**src/rtl/clock_disp_pkg.sv**
```systemverilog
// Shared constants for the 6-digit multiplexed display scanner:
// segment codes, digit index map and colon positions.
package clock_disp_pkg;

  typedef logic [2:0] digit_idx_t;

  localparam int NUM_DIGITS = 6;

  // Active-high segment codes {g,f,e,d,c,b,a}
  localparam logic [6:0] SEG_DIGIT [0:9] = '{
    7'h3F, 7'h06, 7'h5B, 7'h4F, 7'h66,
    7'h6D, 7'h7D, 7'h07, 7'h7F, 7'h6F
  };
  localparam logic [6:0] SEG_BLANK = 7'h00;

  localparam digit_idx_t IDX_H1 = 3'd0;
  localparam digit_idx_t IDX_H2 = 3'd1;
  localparam digit_idx_t IDX_M1 = 3'd2;
  localparam digit_idx_t IDX_M2 = 3'd3;
  localparam digit_idx_t IDX_S1 = 3'd4;
  localparam digit_idx_t IDX_S2 = 3'd5;

  // The colon is drawn with the dp of the digit left of each separator
  localparam digit_idx_t IDX_COLON_HM = IDX_H2;
  localparam digit_idx_t IDX_COLON_MS = IDX_M2;

  function automatic logic [5:0] idx_onehot(input digit_idx_t idx);
    idx_onehot = 6'b000001 << idx;
  endfunction

endpackage

```
**src/rtl/clock_disp_scan_bcd_to_7seg.sv**
```systemverilog
// Combinational BCD to 7-segment decoder, active-high; values above 9
// decode to a blank digit.
module bcd_to_7seg
  import clock_disp_pkg::*;
(
  input  logic [3:0] bcd,
  output logic [6:0] seg
);

  always_comb begin
    case (bcd)
      4'd0:    seg = SEG_DIGIT[0];
      4'd1:    seg = SEG_DIGIT[1];
      4'd2:    seg = SEG_DIGIT[2];
      4'd3:    seg = SEG_DIGIT[3];
      4'd4:    seg = SEG_DIGIT[4];
      4'd5:    seg = SEG_DIGIT[5];
      4'd6:    seg = SEG_DIGIT[6];
      4'd7:    seg = SEG_DIGIT[7];
      4'd8:    seg = SEG_DIGIT[8];
      4'd9:    seg = SEG_DIGIT[9];
      default: seg = SEG_BLANK;
    endcase
  end

endmodule

```
**src/rtl/clock_disp_scan.sv**
```systemverilog
// Multiplexed 6-digit display scanner with per-frame snapshot of the time
// digits. Optional blinking of masked digits is built when BLINK_EN is defined.
module clock_disp_scan
  import clock_disp_pkg::*;
#(
  parameter int DIV            = 1000,
  parameter bit SEG_ACTIVE_LOW = 1'b1,
  parameter int BLINK_FRAMES   = 64
) (
  input  logic       clk_out,
  input  logic       rst,
  input  logic       en,
  input  logic [3:0] h1,
  input  logic [3:0] h2,
  input  logic [3:0] m1,
  input  logic [3:0] m2,
  input  logic [3:0] s1,
  input  logic [3:0] s2,
  input  logic [5:0] blink_mask,
  output logic [6:0] seg,
  output logic       dp,
  output logic [5:0] an,
  output logic       frame_start
);

  localparam int PW = $clog2(DIV);
  localparam logic [PW-1:0] PRESC_LAST = PW'(DIV - 1);
  localparam logic [6:0] SEG_OFF = SEG_ACTIVE_LOW ? 7'h7F : 7'h00;
  localparam logic [5:0] AN_OFF  = SEG_ACTIVE_LOW ? 6'h3F : 6'h00;
  localparam logic       DP_OFF  = SEG_ACTIVE_LOW ? 1'b1 : 1'b0;

  logic [PW-1:0] presc_q, presc_d;
  digit_idx_t    idx_q, idx_d;
  logic [3:0]    shadow_q [NUM_DIGITS];
  logic [3:0]    shadow_d [NUM_DIGITS];
  logic [6:0]    seg_q, seg_d;
  logic          dp_q, dp_d;
  logic [5:0]    an_q, an_d;
  logic          frame_start_q, frame_start_d;

  logic          boundary_s;
  logic          blank_s;
  logic [3:0]    cur_bcd_s;
  logic [6:0]    dec_seg_s;

  assign boundary_s = en && (idx_q == IDX_H1) && (presc_q == '0);

  always_comb begin
    presc_d = presc_q;
    idx_d   = idx_q;
    for (int i = 0; i < NUM_DIGITS; i++) shadow_d[i] = shadow_q[i];
    if (en) begin
      if (presc_q == PRESC_LAST) begin
        presc_d = '0;
        idx_d   = (idx_q == IDX_S2) ? IDX_H1 : idx_q + 3'd1;
      end else begin
        presc_d = presc_q + 1'b1;
      end
      if (boundary_s) begin
        shadow_d[0] = h1;
        shadow_d[1] = h2;
        shadow_d[2] = m1;
        shadow_d[3] = m2;
        shadow_d[4] = s1;
        shadow_d[5] = s2;
      end
    end
  end

  // The boundary cycle shows the live h1 so the new snapshot appears at once
  always_comb begin
    case (idx_q)
      IDX_H1:  cur_bcd_s = boundary_s ? h1 : shadow_q[0];
      IDX_H2:  cur_bcd_s = shadow_q[1];
      IDX_M1:  cur_bcd_s = shadow_q[2];
      IDX_M2:  cur_bcd_s = shadow_q[3];
      IDX_S1:  cur_bcd_s = shadow_q[4];
      IDX_S2:  cur_bcd_s = shadow_q[5];
      default: cur_bcd_s = 4'hF;
    endcase
  end

  bcd_to_7seg u_dec (
    .bcd (cur_bcd_s),
    .seg (dec_seg_s)
  );

`ifdef BLINK_EN
  localparam int FW = $clog2(BLINK_FRAMES + 1);

  logic [FW-1:0] frame_cnt_q, frame_cnt_d;
  logic          blink_phase_q, blink_phase_d;

  // Counter restarts at 1 so frame 0 after reset starts the first half-period
  always_comb begin
    frame_cnt_d   = frame_cnt_q;
    blink_phase_d = blink_phase_q;
    if (boundary_s) begin
      if (frame_cnt_q == FW'(BLINK_FRAMES)) begin
        frame_cnt_d   = FW'(1);
        blink_phase_d = ~blink_phase_q;
      end else begin
        frame_cnt_d = frame_cnt_q + 1'b1;
      end
    end
  end

  assign blank_s = blink_phase_d & blink_mask[idx_q];

  always_ff @(posedge clk_out) begin
    if (!rst) begin
      frame_cnt_q   <= '0;
      blink_phase_q <= 1'b0;
    end else begin
      frame_cnt_q   <= frame_cnt_d;
      blink_phase_q <= blink_phase_d;
    end
  end
`else
  logic unused_blink_mask_s;
  assign unused_blink_mask_s = ^blink_mask;
  assign blank_s = 1'b0;
`endif

  always_comb begin
    an_d          = AN_OFF;
    seg_d         = SEG_OFF;
    dp_d          = DP_OFF;
    frame_start_d = boundary_s;
    if (en) begin
      an_d  = SEG_ACTIVE_LOW ? ~idx_onehot(idx_q) : idx_onehot(idx_q);
      seg_d = blank_s ? SEG_OFF : (SEG_ACTIVE_LOW ? ~dec_seg_s : dec_seg_s);
      if (!blank_s && (idx_q == IDX_COLON_HM || idx_q == IDX_COLON_MS)) begin
        dp_d = ~DP_OFF;
      end else begin
        dp_d = DP_OFF;
      end
    end
  end

  always_ff @(posedge clk_out) begin
    if (!rst) begin
      presc_q       <= '0;
      idx_q         <= IDX_H1;
      for (int i = 0; i < NUM_DIGITS; i++) shadow_q[i] <= 4'd0;
      an_q          <= AN_OFF;
      seg_q         <= SEG_OFF;
      dp_q          <= DP_OFF;
      frame_start_q <= 1'b0;
    end else begin
      presc_q       <= presc_d;
      idx_q         <= idx_d;
      for (int i = 0; i < NUM_DIGITS; i++) shadow_q[i] <= shadow_d[i];
      an_q          <= an_d;
      seg_q         <= seg_d;
      dp_q          <= dp_d;
      frame_start_q <= frame_start_d;
    end
  end

  assign an          = an_q;
  assign seg         = seg_q;
  assign dp          = dp_q;
  assign frame_start = frame_start_q;

endmodule

```
**config.mk**
```make
export PLATFORM = ihp-sg13g2
export DESIGN_NAME = clock_disp_scan
export DESIGN_NICKNAME = d
export VERILOG_FILES = /design/src/rtl/clock_disp_pkg.sv /design/src/rtl/clock_disp_scan_bcd_to_7seg.sv /design/src/rtl/clock_disp_scan.sv
export SDC_FILE = /design/constraint.sdc
export NUM_CORES = 1
export LEC_CHECK = 0
export BUFFER_PORTS_ARGS = -buffer_cell sg13g2_buf_2
export CORE_ASPECT_RATIO = 0.8
export CORE_MARGIN = 30
export CORE_UTILIZATION = 30
export DETAILED_ROUTE_END_ITERATION = 16
export GPL_TIMING_DRIVEN = 0
export MAX_ROUTING_LAYER = Metal4
export PLACE_DENSITY = 0.57
export RECOVER_POWER = 50
export SYNTH_ARGS = -nofsm -noshare
export SYNTH_HDL_FRONTEND = slang
export SYNTH_SLANG_ARGS = --single-unit
```
**constraint.sdc**
```tcl
create_clock -name clk_out -period 1.45 [get_ports clk_out]
set_clock_uncertainty 0.2 [all_clocks]
set_input_delay 0.0725 -clock clk_out [delete_from_list [all_inputs] [get_ports clk_out]]
set_output_delay 0.0725 -clock clk_out [all_outputs]
set_load 0.05 [all_outputs]
```
==> flow_metrics.py, run 1 <==
metrics = {
    "yosys": {
        "synth.cell_area_sq_um": 4746,
        "synth.most_common_cell": "dfrbpq_1",
        "synthTopCellsByArea": "dfrbpq_1, o21ai_1, a21oi_1",
        "avgSynthCellArea_sq_um": 16.37,
        "netlist_instances": 290,
        "ys.flop_type": "dfrbpq_1",
        "ys_seq_elements": 52,
        "seq_area_frac_synth_pct": 53.67,
        "ys_types": 33,
        "yosys-top-cells-count": "dfrbpq_1, o21ai_1, nand2_1",
        "yosysTopAreaCell": "dfrbpq_1",
        "yosys_warnings": 1,
        "synth.top_cell.area_share_pct": 53.67,
    },
    "timing": {
        "slew_viol_final": 0,
        "worst_slack_ns": -0.1471,
        "finalSetupViolCount": 30,
        "relSlewSlack_pct": 89.13,
        "min_period_over_period_pct": 110.1,
        "drv_fanout": 0,
        "period_minus_slack_ns": 1.597,
        "whs_ns": 0.01729,
        "rsz0062_at_grt": "true",
        "hold_viol": 0,
        "worst_slew_pin_slew_ns": 0.2726,
        "fmax_mhz": 626.1,
    },
    "place": {
        "io_buffers": 41,
        "dpl_cell_area_sq_um": 5599,
        "gp_congestion": 0.6105,
        "dp_hpwl_mm": 7.838,
        "dp_slack_ns": -0.5350,
    },
    "die": {
        "num_rows": 29,
        "core_sq_um": 15360,
        "taps": 0,
        "die_w_microns": 200.6,
        "die_area_sq_um": 34610,
        "die_y_microns": 172.5,
        "io_pins": 48,
        "initial_core_util_pct": 30.89,
    },
    "clock_network": {
        "cts.reportedPaths.clkPinSlew_ns": 0.03,
        "cts_root_buffer": "buf_8",
        "cts_tree": "done",
        "clk_latency_ns": 0.18,
        "htree_num_levels": 3,
        "cts.sinks": 52,
        "cts-buffers-inserted": 9,
        "clock_path_buffers": 2,
    },
    "power": {
        "ir_drop_v": 0.006479,
        "p_leak_nw": 563.3,
        "p_per_area_nw_per_um2": 477.3,
    },
    "min_path": {
        "min_from": "en",
        "hold_path_class": "primary input to register",
    },
    "routing": {
        "drt-wirelength-per-cell_microns": 22.32,
        "drt_iter0_markers": 69,
        "drcViolationCount": 0,
        "ant_nets": 0,
        "vias_per_cell": 5.211,
        "dr.pass1.iters": 4,
        "num_vias": 2449,
        "finalWirelength_mm": 10.49,
    },
    "setup_path": {
        "path_class": "register to register",
        "crit_path_frequent_cell": "buf_2",
        "cp-end-kind": "register",
        "crit_family": "buffers and inverters",
        "critPathRequiredTime_ns": 1.30,
        "slowest_stage": "and3_2",
        "crit_buf_inv": 4,
        "cp.arrival_ns": 1.45,
        "setup.worst_path.start": "idx_q[1]",
        "r2r_start": "idx_q[1]",
        "path_max_fanout": 8,
        "cp_slowest_stage_delay_ns": 0.24,
        "crit_path_cell_trace": "buf_8 -> buf_1 -> buf_2 -> o21ai_1 -> a221oi_1 -> and3_2 -> nand2_2 -> buf_2 -> nor2_2 -> a22oi_1",
        "start_kind": "register",
    },
    "global_routing": {
        "grt_max_degree": 9,
        "gr-total-overflow": 0,
        "grt_pass1_wl_mm": 16.38,
        "grt_use_total_pct": 5.803,
        "antenna_found_initial": 0,
        "grt_pass1_vias": 2578,
    },
    "cells_and_area": {
        "final_area_sq_um": 7107,
        "syn_to_final_growth_pct": 49.73,
        "antenna_cells": 0,
        "layout.nets": 501,
        "fill_cells": 932,
        "drive_gt1_share_pct": 27.02,
    },
    "outcome": {
        "violations": "negative setup slack",
        "status": "complete, but fails checks",
    },
    "job": {
        "drv_cap": 0,
    },
}
-- registers in the layout, indices dropped and copies added (netlist names) --
name and count:
dp 1, frame_start 1, idx_q 3, presc_q 10
seg 7, an 6, shadow_q 24
-- through the flow --
stage,cells,total power [mW],util (%),setup TNS [ns]
final,470,3.392,46.26,-2.242
after global routing,470,3.514,46.26,-4.974
after CTS,453,3.343,43.81,-3.159
after detailed placement,397,2.367,36.44,-10.00
after global placement,382,2.350,35.73,-4.557
after floorplan,341,2.251,-,-0.002893
-- kinds of logic (layout without fill, tap and decap cells) --
logic type / after synthesis / count (layout) / share of synthesized area (%)
simple gates: 109 / 109 / 19.88
compound gates: 86 / 86 / 17.12
flops: 52 / 52 / 53.67
buf+inv: 30 / 159 / 5.276
xor+xnor: 9 / 9 / 2.752
mux: 3 / 3 / 1.147
other cells: 1 / 52 / 0.1529
-- worst paths after layout --
| path | to | slack [ns] | cells after the start |
|---|---|---|---|
| setup reg to reg | seg[0] | -0.15 | 10 |
| hold / removal | an[0] | 0.02 | 3 |
| hold reg to reg | shadow_q[1][3] | 0.11 | 2 |
| setup / recovery | seg[0] | -0.15 | 10 |
-- worst min-delay path: stages --
cell	delay [ns]
buf_2	0.09
and2_1	0.12
nand2_1	0.05
-- power by group --
| group | switching (mW) | total, mW | internal (mW) |
|---|---|---|---|
| sequential | 0.0238 | 2.02 | 1.99 |
| combinational | 0.273 | 0.555 | 0.283 |
| clock | 0.354 | 0.820 | 0.465 |
-- what timing repair did --
item,in CTS,in global routing
setup buffers,20,19
gates cloned,0,0
pin swaps,24,28
setup endpoints to repair,31,34
hold endpoints to repair,31,0
resized for setup,72,41
hold buffers,26,0
-- per-layer routing --
| metal | global-route usage (%) | up-vias | part of all wire [%] | wire (microns) |
|---|---|---|---|---|
| Metal3 | 7.110 | 40 | 45 | 4696 |
| Metal1 | - | 1341 | - | - |
| Metal2 | 9.918 | 1068 | 54 | 5623 |
| Metal4 | 0 | 0 | 1.6 | 172 |
| Metal5 | - | - | 0 | 0 |
-- cells in the final DEF, fill, tap and decap left out, types with 4 or more instances in the layout --
| cell type | instances |
|---|---|
| a21oi_1 | 14 |
| a21oi_2 | 20 |
| a22oi_1 | 7 |
| and2_1 | 9 |
| buf_1 | 53 |
| buf_16 | 5 |
| buf_2 | 34 |
| buf_4 | 4 |
| buf_8 | 23 |
| dfrbpq_1 | 48 |
| dfrbpq_2 | 4 |
| dlygate4sd3_1 | 26 |
| inv_1 | 13 |
| nand2_1 | 17 |
| nand2_2 | 24 |
| nand3_1 | 11 |
| nand4_1 | 4 |
| nor2_1 | 17 |
| nor2_2 | 5 |
| nor2b_1 | 4 |
| o21ai_1 | 42 |
| tiehi | 52 |
| xnor2_1 | 7 |
-- cell type report --
cell class | count | area [sq um] | share of cell area, %
sequential | 52 | 2555 | 35.95
buffer | 17 | 244.9 | 3.447
inverter | 10 | 56.25 | 0.7914
clock buffer | 9 | 212.3 | 2.987
timing repair buffer | 119 | 1488 | 20.93
tie | 52 | 377.4 | 5.310
clock inverter | 4 | 21.77 | 0.3064
multi-input combinational | 207 | 2152 | 30.28
Note: power is estimated with default switching activity, not from simulation.
==> run 2, diff against run 1 <==
--- a/config.mk
+++ b/config.mk
@@ -12,7 +12,6 @@
 export DETAILED_ROUTE_END_ITERATION = 16
 export GPL_TIMING_DRIVEN = 0
 export MAX_ROUTING_LAYER = Metal4
-export PLACE_DENSITY = 0.57
 export RECOVER_POWER = 50
 export SYNTH_ARGS = -nofsm -noshare
 export SYNTH_HDL_FRONTEND = slang
==> constraint.sdc (replaced) <==
create_clock -name clk_out -period 1.45 [get_ports clk_out]
set_clock_uncertainty 0.2 [all_clocks]
set_input_delay 0.2175 -clock clk_out [delete_from_list [all_inputs] [get_ports clk_out]]
set_output_delay 0.2175 -clock clk_out [all_outputs]
set_load 0.05 [all_outputs]
==> run 2 against run 1 <==
The run still ends with negative setup slack unresolved; critical path depth grew 1; maximum frequency down 2.7%; die area unchanged; total power down 0.58%; design area decreased by 5.1%; cell count is 6.2% lower; via count fell by 1.7%; largest cell class unchanged.
==> flow_metrics.py, run 2 (same netlist as run 1, synthesis figures left out) <==
metrics = {
    "global_routing": {
        "antenna_found_initial": 0,
        "top_usage_layer": "Metal2",
        "grt_pass1_wl_mm": 15.79,
        "use_metal3_pct": 7.301,
        "grt_max_degree": 9,
        "grt.metal4_usage_pct": 0,
        "grt.metal2_usage_pct": 9.149,
        "gr-total-overflow": 0,
        "grt_use_total_pct": 5.645,
        "grt_pass1_vias": 2528,
    },
    "die": {
        "initial_core_util_pct": 30.89,
        "taps": 0,
        "die_area_sq_um": 34610,
        "die_y_microns": 172.5,
        "core_sq_um": 15360,
        "io_pins": 48,
        "die_w_microns": 200.6,
        "num_rows": 29,
    },
    "setup_path": {
        "path_class": "register to register",
        "cp-end-kind": "register",
        "setup.worst_path.start": "presc_q[6]",
        "cp.arrival_ns": 1.49,
        "r2r_cells": 11,
        "r2r_start": "presc_q[6]",
        "crit_path_cell_trace": "nor4_2 -> nand4_1 -> buf_2 -> buf_1 -> o21ai_1 -> nand3_1 -> buf_4 -> buf_4 -> buf_8 -> nor2_2 -> o21ai_1",
        "crit_end": "seg[4]",
        "cp_slowest_stage_delay_ns": 0.19,
        "start_kind": "register",
        "slowest_stage": "dfrbpq_2",
        "worstReg2RegEnd": "seg[4]",
        "r2r_setup_slack_ns": -0.19,
        "path_max_fanout": 6,
        "critPathRequiredTime_ns": 1.30,
    },
    "cells_and_area": {
        "largest_reg_flops": 24,
        "layout.cells.most_common": "tiehi",
        "final_cell_mix": "tiehi, dfrbpq_1, buf_1",
        "syn_to_final_growth_pct": 42.16,
        "final_util_pct": 43.92,
        "drive_gt1_share_pct": 29.93,
        "fill_cells": 946,
        "antenna_cells": 0,
        "layout.nets": 472,
        "regMostFlops": "shadow_q",
    },
    "timing": {
        "worst_slew_pin_slew_ns": 0.2463,
        "drv_fanout": 0,
        "relSlewSlack_pct": 90.18,
        "fmax_mhz": 609.3,
        "finalSetupViolCount": 30,
        "slew_viol_final": 0,
        "rsz0062_at_grt": "true",
        "period_minus_slack_ns": 1.641,
        "hold_viol": 0,
        "min_period_over_period_pct": 113.2,
        "worst_slack_ns": -0.1912,
    },
    "routing": {
        "drt-wirelength-per-cell_microns": 24.09,
        "ant_nets": 0,
        "finalWirelength_mm": 10.62,
        "dr.pass1.iters": 4,
        "drt_iter0_markers": 92,
        "drcViolationCount": 0,
        "num_vias": 2408,
        "vias_per_cell": 5.460,
    },
    "job": {
        "drv_cap": 0,
    },
    "clock_network": {
        "clk_latency_ns": 0.18,
        "cts.sinks": 52,
        "htree_num_levels": 3,
        "cts-buffers-inserted": 9,
        "clock_path_buffers": 2,
        "cts_root_buffer": "buf_8",
        "cts.reportedPaths.clkPinSlew_ns": 0.03,
        "cts_tree": "done",
    },
    "power": {
        "p_leak_nw": 582.7,
        "p_per_area_nw_per_um2": 499.8,
        "ir_drop_v": 0.005177,
    },
    "outcome": {
        "status": "complete, but fails checks",
        "violations": "negative setup slack",
    },
    "place": {
        "dp_hpwl_mm": 7.852,
        "dp_slack_ns": -0.5338,
        "io_buffers": 41,
        "gp_congestion": 0.6420,
    },
    "min_path": {
        "hold_path_class": "primary input to register",
        "min_path_cells": 3,
    },
}
==> run 2: changes by cell type in the layout (fill, tap and decap cells not counted), sizes merged <==
cell,previous run,this run
buf,119,115
dlygate4sd3,26,1
==> run 2: power by group <==
| group | total, mW | switching [mW] | internal [mW] |
|---|---|---|---|
| Sequential | 2.02 | 0.0244 | 1.99 |
| Combinational | 0.534 | 0.273 | 0.261 |
| Clock | 0.821 | 0.355 | 0.465 |
| Total | 3.37 | 0.653 | 2.72 |
==> run 2: what timing repair did <==
item / 4_1_cts / 5_1_grt
pin swaps: 36 / 34
setup endpoints to repair: 31 / 34
hold buffers: 0 / 1
setup buffers: 59 / 16
resized for setup: 89 / 33
endpoints found under the hold margin: 0 / 1
==> run 2: worst min-delay path by stage <==
| stage | startpoint | to | slack [ns] |
|---|---|---|---|
| detailed placement | shadow_q[0][0] | shadow_q[0][0] | 0.10 |
| CTS | h2[3] | shadow_q[1][3] | 0.0004 |
| finish | m2[0] | shadow_q[3][0] | 0.009 |
| floorplan | shadow_q[0][3] | shadow_q[0][3] | 0.08 |
| global route | m1[3] | shadow_q[2][3] | 0.001 |
| global placement | shadow_q[0][3] | shadow_q[0][3] | 0.09 |
==> run 2: layout make-up <==
cell class / instances / area, sq um / area share (%)
clock buffers: 9 / 212.3 / 3.146
tie cells: 52 / 377.4 / 5.593
inverters: 10 / 59.88 / 0.8873
multi-input cells: 207 / 2166 / 32.11
clock inverters: 4 / 21.77 / 0.3227
plain buffers: 16 / 226.8 / 3.361
flip-flops and latches: 52 / 2555 / 37.86
repair buffers: 91 / 1129 / 16.72
==> run 2: metal layers <==
layer / vias to the layer above / wire length (microns)
Metal1: 1284 / -
Metal2: 1057 / 5403
Metal3: 67 / 4883
Metal4: 0 / 336
Metal5: - / 0
==> run 2: worst max-delay path, delay by kind of cell (launching register included) <==
family                 cells  cell delay (ns)
buffers and inverters      5             0.49
AND/OR/NAND/NOR            4             0.50
AO/OA/AOI/OAI              2             0.15
flip-flops                 1             0.19
==> run 2: per-stage QoR <==
step           hold WS [ns]  area, sq um   TNS (ns)  power (mW)  instances
4_1_cts           0.0003730         6463     -3.740       3.316        430
3_3_place_gp        0.09471         5490     -4.293       2.345        382
3_5_place_dp         0.1021         5599     -10.76       2.366        397
2_1_floorplan       0.08171         5118  -0.002893       2.251        341
5_1_grt            0.001443         6748     -6.191       3.484        441
6_report           0.009360         6748     -3.432       3.372        441
==> run 3, diff against run 2 <==
--- a/config.mk
+++ b/config.mk
@@ -7,12 +7,14 @@
 export LEC_CHECK = 0
 export BUFFER_PORTS_ARGS = -buffer_cell sg13g2_buf_2
 export CORE_ASPECT_RATIO = 0.8
-export CORE_MARGIN = 30
-export CORE_UTILIZATION = 30
+export CORE_MARGIN = 25
+export CORE_UTILIZATION = 51
 export DETAILED_ROUTE_END_ITERATION = 16
 export GPL_TIMING_DRIVEN = 0
 export MAX_ROUTING_LAYER = Metal4
+export PLACE_DENSITY = 0.78
 export RECOVER_POWER = 50
+export SETUP_SLACK_MARGIN = 0.05
 export SYNTH_ARGS = -nofsm -noshare
 export SYNTH_HDL_FRONTEND = slang
 export SYNTH_SLANG_ARGS = --single-unit
==> run 3 against run 2 <==
The flow still finishes with violations (negative setup slack); maximum frequency decreased by 4.2%; register-to-register slack got worse by 0.07 ns; design area about the same; worst setup slack got worse by 0.071 ns; non-clock buffer count increased by 30; sequential share of layout area about the same; clock power decreased by 33%; total power decreased by 9.6%; die area decreased by 38%; largest cell class unchanged; largest power group unchanged.
==> flow_metrics.py, run 3 (same netlist as run 1, synthesis figures left out) <==
metrics = {
    "die": {
        "io_pins": 48,
        "core_sq_um": 8901,
        "die_w_microns": 157.9,
        "num_rows": 22,
        "initial_core_util_pct": 53.32,
        "taps": 0,
        "die_y_microns": 136.3,
        "die_area_sq_um": 21510,
    },
    "cells_and_area": {
        "drive_gt1_share_pct": 20.17,
        "regMostFlops": "shadow_q",
        "fill_cells": 383,
        "layout.cells.most_common": "buf_1",
        "final_cell_mix": "buf_1, tiehi, dfrbpq_1",
        "final_util_pct": 75.85,
        "seq_area_sq_um": 2558,
        "layout.nets": 502,
        "largest_reg_flops": 24,
        "syn_to_final_growth_pct": 42.24,
        "multi_input_area_sq_um": 2019,
        "antenna_cells": 0,
    },
    "global_routing": {
        "grt_use_total_pct": 8.968,
        "grt_pass1_vias": 2540,
        "antenna_found_initial": 0,
        "grt_max_degree": 9,
        "grt_pass1_wl_mm": 15.47,
        "gr-total-overflow": 0,
    },
    "routing": {
        "drt_iter0_markers": 212,
        "drcViolationCount": 0,
        "drt-wirelength-per-cell_microns": 21.81,
        "wl_metal2_mm": 5.542,
        "ant_nets": 0,
        "dr.pass1.iters": 4,
        "dr_wl_metal4_microns": 520,
        "finalWirelength_mm": 10.27,
        "dr_wl_metal3_mm": 4.212,
        "vias_per_cell": 5.397,
        "num_vias": 2542,
    },
    "timing": {
        "period_minus_slack_ns": 1.712,
        "worst_slew_pin_slew_ns": 0.2316,
        "finalSetupViolCount": 31,
        "fmax_mhz": 584.0,
        "relSlewSlack_pct": 90.76,
        "whs_ns": 0.02616,
        "slew_viol_final": 0,
        "worst_slack_ns": -0.2623,
        "hold_viol": 0,
        "rsz0062_at_grt": "true",
        "drv_fanout": 0,
        "min_period_over_period_pct": 118.1,
    },
    "setup_path": {
        "r2r_setup_slack_ns": -0.26,
        "path_class": "register to register",
        "path_depth": 11,
        "path_max_fanout": 8,
        "worstReg2RegEnd": "seg[3]",
        "crit_path_cell_trace": "nor4_2 -> nand4_1 -> buf_2 -> buf_8 -> o21ai_1 -> and3_1 -> buf_8 -> buf_16 -> nand2_2 -> a21oi_2 -> nand4_1",
        "start_kind": "register",
        "setup.worst_path.start": "presc_q[8]",
        "slowest_stage": "dfrbpq_2",
        "critPathRequiredTime_ns": 1.37,
        "crit_family": "simple AND/OR/NAND/NOR gates",
        "crit_buf_inv": 4,
        "crit_end": "seg[3]",
        "cp_slowest_stage_delay_ns": 0.20,
        "r2r_cells": 11,
        "r2r_start": "presc_q[8]",
        "cp.arrival_ns": 1.63,
        "cp-end-kind": "register",
    },
    "clock_network": {
        "cts.reportedPaths.clkPinSlew_ns": 0.05,
        "cts_root_buffer": "buf_4",
        "cts_tree": "done",
        "clock_path_buffers": 2,
        "clk_latency_ns": 0.24,
        "cts-buffers-inserted": 9,
        "cts.sinks": 52,
        "htree_num_levels": 3,
    },
    "power": {
        "combPwrFrac_pct": 15.9,
        "p_switching_uw": 591.8,
        "p_leak_nw": 185.2,
        "ir_drop_v": 0.003641,
        "p_per_area_nw_per_um2": 451.5,
        "switching_share_pct": 19.42,
        "seq_power_share_pct": 65.9,
        "p_clk_share_pct": 18.1,
        "p_int_mw": 2.456,
    },
    "place": {
        "dp_hpwl_mm": 7.213,
        "io_buffers": 41,
        "gp_congestion": 0.5849,
    },
    "outcome": {
        "violations": "negative setup slack",
        "status": "complete, but fails checks",
    },
    "min_path": {
        "hold_path_class": "primary input to register",
        "min_from": "h1[2]",
    },
    "job": {
        "drv_cap": 0,
    },
}
-- run 3: cell type report --
class                           instances  share of cell area, %
Clock inverter                          4                 0.3225
Inverter                               10                 0.8331
Buffer                                 20                  4.407
Tie cell                               52                  5.590
Timing Repair Buffer                  117                  19.11
Clock buffer                            9                  1.935
Multi-Input combinational cell        207                  29.91
Sequential cell                        52                  37.89
-- run 3: through the flow --
stage                      TNS [ns]  cells  power [mW]  worst slack [ns]  cell area [sq um]
after floorplan           -0.002747    341       2.252         -0.002747               5122
after global placement       -2.977    382       2.340           -0.2152               5494
after detailed placement     -6.874    397       2.365           -0.4938               5603
after CTS                    -3.275    456       3.012           -0.2155               6479
after global routing         -8.283    471       3.153           -0.3961               6751
final                        -4.907    471       3.048           -0.2623               6751
-- run 3: routing by layer --
metal   part of all wire [%]  vias to the layer above  global-route usage [%]
Metal1                     -                     1343                       -
Metal2                    54                     1117                   16.87
Metal3                    41                       82                   9.718
Metal4                   5.1                        0                 0.08694
Metal5                     0                        -                       -
-- run 3: worst min-delay path by stage --
stage / to / cells after the start / slack, ns
after floorplan: shadow_q[0][3] / 2 / 0.08
after global placement: shadow_q[0][3] / 2 / 0.09
after detailed placement: shadow_q[0][3] / 2 / 0.10
after CTS: presc_q[0] / 3 / 0.01
after global routing: shadow_q[0][2] / 3 / 0.01
final: shadow_q[0][2] / 3 / 0.03
-- run 3: tightest hold or removal path: cells and delay by family --
family | cells | cell delay [ns]
and+or+nand+nor | 1 | 0.08
AOI/OAI and AO/OA | 1 | 0.07
buffers and inverters | 1 | 0.06
-- run 3: power groups by stage --
stage	Combinational, mW	Clock (mW)	Sequential (mW)
after floorplan	0.187	0	2.06
after global placement	0.308	0	2.03
after detailed placement	0.331	0	2.03
after CTS	0.437	0.566	2.01
after global routing	0.522	0.619	2.01
final	0.486	0.553	2.01
-- run 3: repair_timing --
item | in CTS | in global routing
setup endpoints to repair | 30 | 36
resized for setup | 38 | 27
pin swaps | 18 | 12
setup buffers | 25 | 20
hold endpoints to repair | 24 | 0
hold buffers | 23 | 0
